==> config.mk <==
export PLATFORM = ihp-sg13g2
export DESIGN_NAME = riscv_ex_muldiv_unit
export DESIGN_NICKNAME = d
export VERILOG_FILES = /design/src/rtl/riscv_ex_muldiv_unit.sv
export SDC_FILE = /design/constraint.sdc
export NUM_CORES = 2
export LEC_CHECK = 0
export CAP_MARGIN = 20
export CORE_AREA = 17 17 502 505
export DETAILED_ROUTE_END_ITERATION = 8
export DIE_AREA = 0 0 519 522
export DONT_BUFFER_PORTS = 1
export PLACE_DENSITY = 0.42
export REMOVE_ABC_BUFFERS = 1
export SLEW_MARGIN = 20
export SYNTH_ARGS = -nofsm -noshare
export SYNTH_HDL_FRONTEND = slang
export SYNTH_SLANG_ARGS = --single-unit
==> constraint.sdc <==
create_clock -name clk -period 6.92 [get_ports clk]
set_input_delay 1.038 -clock clk [delete_from_list [all_inputs] [get_ports clk]]
set_output_delay 1.038 -clock clk [all_outputs]
set_load 0.1 [all_outputs]
==> src/rtl/riscv_ex_muldiv_unit.sv <==
// rtl/riscv_ex_muldiv_unit.sv - iterative radix-2 RISC-V M-extension multiply/divide unit
//
// Ports:
//   clk, reset        clock; asynchronous active-high reset
//   enable            global advance; all state holds while low (flush still acts)
//   i_flush           abort any operation in progress
//   i_start, i_op     launch request and operation (0 MUL .. 7 REMU)
//   i_word            32-bit W variant, result sign-extended
//   i_rs1_data/rs2    operands A and B
//   i_rd_addr         destination tag, returned on o_rd_addr
//   o_busy            unit occupied (CALC or DONE)
//   o_valid           one-cycle result pulse with o_result / o_rd_addr
module riscv_ex_muldiv_unit #(
    parameter int DATA_WIDTH = 64,
    parameter int W_SUPPORT  = 1
) (
    input  logic                  clk,
    input  logic                  reset,
    input  logic                  enable,
    input  logic                  i_flush,
    input  logic                  i_start,
    input  logic [2:0]            i_op,
    input  logic                  i_word,
    input  logic [DATA_WIDTH-1:0] i_rs1_data,
    input  logic [DATA_WIDTH-1:0] i_rs2_data,
    input  logic [4:0]            i_rd_addr,
    output logic                  o_busy,
    output logic                  o_valid,
    output logic [DATA_WIDTH-1:0] o_result,
    output logic [4:0]            o_rd_addr
);

    localparam int W       = DATA_WIDTH;
    localparam bit WORD_OK = (W_SUPPORT != 0) && (W == 64);

    typedef enum logic [1:0] {IDLE, CALC, DONE} state_e;

    function automatic logic [W-1:0] ext32(input logic [31:0] v, input logic s);
        logic signed [31:0] sv;
        sv = v;
        ext32 = s ? W'(sv) : W'(v);
    endfunction

    state_e         state_q, state_d;
    logic [6:0]     cnt_q, cnt_d;
    logic [W-1:0]   hi_q, hi_d;
    logic [W-1:0]   lo_q, lo_d;
    logic [W-1:0]   b_q, b_d;
    logic [2:0]     op_q, op_d;
    logic           word_q, word_d;
    logic           neg_q, neg_d;
    logic           rneg_q, rneg_d;
    logic           special_q, special_d;
    logic [4:0]     rd_q, rd_d;
    logic           valid_q, valid_d;
    logic [W-1:0]   result_q, result_d;
    logic [4:0]     rd_out_q, rd_out_d;

    // Launch decode: operands are sign/zero-extended to W bits first so the
    // W variants share the full-width magnitude and special-case logic.
    logic           word_in, sgn_a, sgn_b, a_neg, b_neg, div0, ovf;
    logic [W-1:0]   a_val, b_val, a_mag, b_mag, min_val;

    always_comb begin
        word_in = i_word & WORD_OK;
        sgn_a   = (i_op inside {3'd0, 3'd1, 3'd2}) | (i_op[2] & ~i_op[0]);
        sgn_b   = (i_op inside {3'd0, 3'd1}) | (i_op[2] & ~i_op[0]);
        a_val   = word_in ? ext32(i_rs1_data[31:0], sgn_a) : i_rs1_data;
        b_val   = word_in ? ext32(i_rs2_data[31:0], sgn_b) : i_rs2_data;
        a_neg   = sgn_a & a_val[W-1];
        b_neg   = sgn_b & b_val[W-1];
        a_mag   = a_neg ? -a_val : a_val;
        b_mag   = b_neg ? -b_val : b_val;
        min_val = word_in ? ext32(32'h8000_0000, 1'b1) : {1'b1, {(W-1){1'b0}}};
        div0    = i_op[2] & (b_val == '0);
        ovf     = i_op[2] & ~i_op[0] & (a_val == min_val) & (b_val == '1);
    end

    // One radix-2 step. {hi,lo} is a 2W shift register: for multiply hi holds
    // the partial product and lo the remaining multiplier bits; for divide hi
    // holds the partial remainder and lo shifts dividend bits out / quotient in.
    logic [W:0] mul_sum, div_sh, div_diff;

    always_comb begin
        mul_sum  = {1'b0, hi_q} + (lo_q[0] ? {1'b0, b_q} : '0);
        div_sh   = {hi_q, lo_q[W-1]};
        div_diff = div_sh - {1'b0, b_q};
    end

    // Final result. After only 32 multiply steps the product sits 32 bits
    // high in {hi,lo}, hence the realignment shift for word ops.
    logic [2*W-1:0] prod, prod_s;
    logic [W-1:0]   mul_hi, mul_res, quo, rem, raw, res;

    always_comb begin
        prod    = word_q ? ({hi_q, lo_q} >> (W - 32)) : {hi_q, lo_q};
        prod_s  = neg_q ? -prod : prod;
        mul_hi  = word_q ? W'(prod_s[63:32]) : prod_s[2*W-1:W];
        mul_res = (op_q == 3'd0) ? prod_s[W-1:0] : mul_hi;
        quo     = neg_q ? -lo_q : lo_q;
        rem     = rneg_q ? -hi_q : hi_q;
        if (special_q) begin
            raw = lo_q;
        end else if (op_q[2]) begin
            raw = op_q[1] ? rem : quo;
        end else begin
            raw = mul_res;
        end
        res = word_q ? ext32(raw[31:0], 1'b1) : raw;
    end

    always_comb begin
        state_d   = state_q;
        cnt_d     = cnt_q;
        hi_d      = hi_q;
        lo_d      = lo_q;
        b_d       = b_q;
        op_d      = op_q;
        word_d    = word_q;
        neg_d     = neg_q;
        rneg_d    = rneg_q;
        special_d = special_q;
        rd_d      = rd_q;
        valid_d   = valid_q;
        result_d  = result_q;
        rd_out_d  = rd_out_q;

        if (enable) begin
            valid_d = 1'b0;
            unique case (state_q)
                IDLE: begin
                    if (i_start) begin
                        op_d      = i_op;
                        word_d    = word_in;
                        rd_d      = i_rd_addr;
                        neg_d     = a_neg ^ b_neg;
                        rneg_d    = a_neg;
                        special_d = div0 | ovf;
                        hi_d      = '0;
                        b_d       = b_mag;
                        cnt_d     = word_in ? 7'd31 : 7'(W - 1);
                        // Special cases park their final value in lo and skip CALC.
                        if (div0) begin
                            lo_d    = i_op[1] ? i_rs1_data : '1;
                            state_d = DONE;
                        end else if (ovf) begin
                            lo_d    = i_op[1] ? '0 : i_rs1_data;
                            state_d = DONE;
                        end else begin
                            // Word divides pre-align the 32-bit dividend to the top of lo.
                            lo_d    = (i_op[2] && word_in) ? (a_mag << (W - 32)) : a_mag;
                            state_d = CALC;
                        end
                    end
                end
                CALC: begin
                    if (op_q[2]) begin
                        if (!div_diff[W]) begin
                            hi_d = div_diff[W-1:0];
                            lo_d = {lo_q[W-2:0], 1'b1};
                        end else begin
                            hi_d = div_sh[W-1:0];
                            lo_d = {lo_q[W-2:0], 1'b0};
                        end
                    end else begin
                        hi_d = mul_sum[W:1];
                        lo_d = {mul_sum[0], lo_q[W-1:1]};
                    end
                    if (cnt_q == 7'd0) begin
                        state_d = DONE;
                    end else begin
                        cnt_d = cnt_q - 7'd1;
                    end
                end
                DONE: begin
                    result_d = res;
                    rd_out_d = rd_q;
                    valid_d  = 1'b1;
                    state_d  = IDLE;
                end
                default: state_d = IDLE;
            endcase
        end

        if (i_flush) begin
            state_d  = IDLE;
            valid_d  = 1'b0;
            result_d = result_q;
            rd_out_d = rd_out_q;
        end
    end

    always_ff @(posedge clk or posedge reset) begin
        if (reset) begin
            state_q   <= IDLE;
            cnt_q     <= '0;
            hi_q      <= '0;
            lo_q      <= '0;
            b_q       <= '0;
            op_q      <= '0;
            word_q    <= 1'b0;
            neg_q     <= 1'b0;
            rneg_q    <= 1'b0;
            special_q <= 1'b0;
            rd_q      <= '0;
            valid_q   <= 1'b0;
            result_q  <= '0;
            rd_out_q  <= '0;
        end else begin
            state_q   <= state_d;
            cnt_q     <= cnt_d;
            hi_q      <= hi_d;
            lo_q      <= lo_d;
            b_q       <= b_d;
            op_q      <= op_d;
            word_q    <= word_d;
            neg_q     <= neg_d;
            rneg_q    <= rneg_d;
            special_q <= special_d;
            rd_q      <= rd_d;
            valid_q   <= valid_d;
            result_q  <= result_d;
            rd_out_q  <= rd_out_d;
        end
    end

    assign o_busy    = (state_q != IDLE);
    assign o_valid   = valid_q;
    assign o_result  = result_q;
    assign o_rd_addr = rd_out_q;

endmodule
[After elaboration in Yosys (flattened, before gate mapping)]
Index checks and enable logic that the tools add are counted.
W data, S select, Z words.
Storage, ports and cells
  bits in registers: 283
  bits of input ports: 142
  output and inout bits: 71
  word-level logic and storage cells: 105
Cells by class
  add/sub/neg operators: 8
  equality and inequality tests: 10
  multiplexer cells: 45
  bitwise logic cells: 12
  reduce and logical (&&, ||, !) cells: 16
Operators with widths (count)
  $mux W64: 25
  $mux W128: 2
  $neg A64 Y64: 4
  $pmux W64 S2: 2
  $neg A128 Y128: 1
  $add A64 B64 Y65: 1
  $sub A65 B64 Y65: 1
  $eq A64 B64 Y1: 1
  $eq A64 B64 Y1 const B: 1
  $logic_not A64 Y1: 1
  $mux W63: 1
  $mux W7: 2
  $pmux W7 S2: 1
  $mux W2: 6
  $reduce_and A3 Y1: 4
  $reduce_bool A2 Y1: 4
  $logic_not A7 Y1: 1
  $sub A7 B1 Y7 const B: 1
  $and A1 B1 Y1: 6
  $logic_not A3 Y1: 2
  $mux W6: 1
  $ne A3 B3 Y1 const B: 2
  $mux W1: 4
  $ne A2 B2 Y1 const B: 2
  12 further kinds: 15

[Depth between registers and ports, before layout]
  word-level depth: 14
  depth in mapped cells: 29
  gate-level depth less buffers: 19

[Worst setup path before layout]
No wires, ideal clock.
  path kind: in2reg
  start point: input i_rs1_data[1]
  end point: register lo_q[60]
  setup time: 0.117 ns
  data arrival time: 3.901 ns
  data required time: 6.803 ns
  slack: 2.902 ns
  stages on the path: 27
  path buffers: 8
  path through: buf_4 > nor4_2 > and4_1 > buf_2 > and4_1 > buf_2 > nand3_1 > buf_4 > nor4_2 > nand4_1 > or3_1 > buf_4 > or3_1 > buf_4 > nor3_2 > o21ai_1 > buf_4 > or2_1 > buf_4 > nor3_2 > a21oi_1 > nor3_2 > a21oi_1 > o21ai_1 > a21oi_1 > a221oi_1 > a21o_1
On the way
  word-level cells in the longest chain between the ends: 9
  elaborated cells on any way between the ends: 12
  classes of those cells: add/sub (1); eq/ne (1); mux (8); bitwise (2)
RTL lines
  start: declaration: line 24  | input logic [DATA_WIDTH-1:0] i_rs1_data,
  $mux W64: line 41  | ext32 = s ? W'(sv) : W'(v);
  $mux W64 (*): line 68  | a_val = word_in ? ext32(i_rs1_data[31:0], sgn_a) : i_rs1_data;
  $neg A64 Y64 or $eq A64 B64 Y1 (tied branches): line 72, 76
  $mux W64 or $and A1 B1 Y1 (tied branches): line 72, 76
  $mux W64 or $and A1 B1 Y1 (tied branches): line 151, 76
  $mux W64 (*): line 146  | end else if (ovf) begin
  $mux W64 (*): line 143  | if (div0) begin
  $mux W64 (*): line 132  | if (i_start) begin
  $pmux W64 S2 (*): line 130  | unique case (state_q)
  end signal: assignment: line 213  | lo_q <= lo_d;
  end: declaration: line 47  | logic [W-1:0] lo_q, lo_d;
Mark *: on every way between the ends. The rest lies on a longest branch, timed or not. The select of a mux whose other input is x is not followed.
A chain may end at the register's enable or synchronous reset.

[Worst setup path after layout]
  start point: input i_rs2_data[0]
  end point: register lo_q[63]
On the way
  word-level cells in the longest chain between the ends: 8
  elaborated cells on any way between the ends: 10
  classes of those cells: eq/ne (1); mux (6); bitwise (2); reduce/logical (1)
RTL lines
  start: declaration: line 25  | input logic [DATA_WIDTH-1:0] i_rs2_data,
  $mux W64: line 41
  $mux W64 (*): line 69  | b_val = word_in ? ext32(i_rs2_data[31:0], sgn_b) : i_rs2_data;
  $eq A64 B64 Y1: line 76  | ovf = i_op[2] & ~i_op[0] & (a_val == min_val) & (b_val == '1);
  $and A1 B1 Y1: line 76
  $mux W64: line 146
  $mux W64 (*): line 143
  $mux W64 (*): line 132
  $pmux W64 S2 (*): line 130
Marked as above.

==> out/results.tsv <==
metric	value	unit
status	finished clean	
largest net degree at the start of global routing	57	
Syn Inst Count	6162	
DRT antenna net count	0	
crit start category	input pin	
Slew @ Worst Pin	1.78	ns
clk sink count	283	
Resized Gates After CTS	0	
setup repair bufs after CTS	0	
CTS clock-pin slew for the worst setup and hold paths	0.03	ns
worst setup margin	1.56	ns
routed length per instance	41.9	um
Max Slew Vio Count	0	
Finish-stage setup viols	0	
share of cells above drive strength 1	1.29	%
Mapped Area	70200	um^2
initial antenna violation count	5	
Fill cells	16600	
Place WS	1.21	ns
Crit. End Element	register	
synth cell count leaders	o21ai_1 (896), buf_1 (655), nand2_1 (644)	
first-iteration detailed-routing DRC count	3090	
row count	128	
Area growth syn-to-layout	0.251	%
Seq/Total Area, Yosys	19.8	%
compound-gate portion of the synthesized area	25.5	%
Reg-to-Reg Start	word_q	
worst skew pair latency	0.31	ns
core area	234000	um^2
Metal3 WL post-DR	123	mm
hold path endpoint	b_q[31]	
r2r endpoint	o_result[38]	
Seq cells post-synth	283	
Peak VDD IR	3.98	mV
cell with the most instances after synthesis	o21ai_1	
GRT Overall Usage	11.7	%
flop-to-flop setup slack	1.79	ns
Metal2 Wirelength	118	mm
Antenna diodes	0	
gp weighted congestion	0.512	
Yosys warnings	1	
Die Footprint	271000	um^2
PwrDens	135	nW/um^2
I/O Pins	213	
Sw Pwr	4.20	mW
Hold Path Class	reg2reg	
f_max	187	MHz
vias in the first global route	42300	
Die X	519	um
RSZ-0062 raised after global routing	no	
clk root buf	buf_16	
CTS buffer count	45	
Comb pwr share	46.8	%
Lkg Pwr	10400	nW
H-tree levels	3	
vias	43000	
Min Hold Slack	0.281	ns
Setup Skew	0.0135	ns
area of the multi-input gates	48000	um^2
Rel. slew slack	29.0	%
clock share of power	17.7	%
CP required	7.06	ns
P_int	5.29	mW
Post-synth top flop	dfrbpq_1	
via/cell ratio	7.11	
synth top area cells	dfrbpq_1 (20%), o21ai_1 (12%), xnor2_1 (9.3%), buf_1 (6.8%), nand2_1 (6.7%)	
critical path type	in2reg	
Final Non-Filler Cells	6056	
final WL	254	mm
setup_tns	0	ns
hold path cells	2	
hold buffers post-CTS	0	
max-capacitance violation count	0	
drt drc	0	
die height	522	um
CTS tree	done	
simple-gate share of the synthesized area	27.4	%
maximum buffer depth of the clock tree	3	
main combinational cell family by area after synthesis	simple AND/OR/NAND/NOR gates	
worst path arrival time	5.49	ns
largest area contributor in the netlist	dfrbpq_1	
Starting Density	29.9	%
total global routing overflow	0	
post-synthesis mux area share	2.77	%
max-fanout violation count	0	
top cell type's share of synthesized area	19.8	%
Inst Count DP	6006	
min-delay src	b_q[31]	
Metal4 wire len	12.0	mm
reg2reg path depth	27	
sequential share of power	35.5	%
Worst Path Max Fanout	8	
Cell variety after synth	39	
first-pass GRT wire length	357	mm
DR pass1 iterations	5	
Nets	6195	
Final Hold Viols	0	
crit share post-route	77.4	%
port bufs	0	
Reg area	13900	um^2
Final min period	5.36	ns
DP HPWL	211	mm
post-synthesis xor/xnor area fraction	12.7	%
Mean Syn Cell Area	11.4	um^2
Net Sw Frac	44.2	%
# Taps	0	
## stage by stage
stage / util [%] / instance area [um^2] / power (mW)
4_1_cts: 30.0 / 70300 / 9.44
3_3_place_gp: 29.0 / 68100 / 7.77
5_1_grt: 30.0 / 70300 / 10.0
6_report: 30.0 / 70300 / 9.50
3_5_place_dp: 29.0 / 68100 / 7.75
2_1_floorplan: - / 62900 / 6.31
## flip-flops by register name, summed over array words and instances (netlist names), 2 cells and up
name,flops
cnt_q,7
state_q,2
lo_q,64
rd_q,5
hi_q,64
b_q,64
o_result,64
op_q,3
o_rd_addr,5
## power by group through the flow
stage | Clock, mW | Sequential, mW | Combinational [mW]
after floorplan | 0 | 3.55 | 2.76
after global placement | 0 | 3.40 | 4.37
after detailed placement | 0 | 3.40 | 4.36
after CTS | 1.68 | 3.38 | 4.38
after global routing | 1.75 | 3.42 | 4.87
final | 1.68 | 3.37 | 4.45
## cell families (layout without fill, tap and decap cells)
| family | after synthesis | after routing |
|---|---|---|
| AND/OR/NAND/NOR | 2277 | 2277 |
| AO/OA/AOI/OAI | 1818 | 1818 |
| buffers and inverters | 1063 | 957 |
| XOR/XNOR | 615 | 615 |
| flip-flops | 283 | 283 |
| multiplexers | 106 | 106 |
## area by class of cell
| class | instances | area share (%) |
|---|---|---|
| Multi-Input combinational cell | 4816 | 68.2 |
| Sequential cell | 283 | 19.7 |
| Timing Repair Buffer | 703 | 7.28 |
| Clock buffer | 50 | 3.22 |
| Inverter | 204 | 1.58 |
## placed cells by master (no fill, tap or decap), drive strengths merged, types with 148 or more instances in the layout
master and n:
o21ai 896, buf 753, nand2 645, nor2 598, a21oi 499, xnor2 450
dfrbpq 283, inv 204, a22oi 192, nor3 190, xor2 165, nor2b 148
## per-layer routing
metal / track usage [%] / vias up / share of wire (%)
Metal4: 0.243 / 41 / 4.8
Metal3: 20.6 / 1452 / 49
Metal1: - / 20700 / -
Metal2: 26.5 / 20800 / 47
Metal5: 0 / - / 0.16
## worst max path at each step
| stage | from | end | slack [ns] | cells past startpoint |
|---|---|---|---|---|
| 6_report | i_rs2_data[0] | lo_q[63] | 1.56 | 19 |
| 5_1_grt | i_rs2_data[0] | lo_q[63] | 1.16 | 19 |
| 4_1_cts | i_rs2_data[0] | lo_q[63] | 1.60 | 19 |
| 3_5_place_dp | i_rs2_data[0] | lo_q[63] | 1.21 | 19 |
| 3_3_place_gp | i_rs2_data[0] | lo_q[13] | 1.28 | 20 |
| 2_1_floorplan | word_q | o_result[48] | 0.47 | 19 |
## worst max-delay path, cell delays in order
cell,delay (ns)
or4_1,0.23
nor4_2,0.17
and4_1,0.23
nand4_1,0.20
nor4_2,0.17
and4_1,0.21
nand2b_1,0.12
nor4_2,0.43
nand4_1,0.33
nand2b_1,0.30
nor2_1,0.58
and4_1,0.30
buf_1,0.17
buf_1,0.24
buf_1,0.23
buf_1,0.19
or2_1,0.16
or2_1,0.10
a221oi_1,0.06
Note: power is estimated with default switching activity, not from simulation.
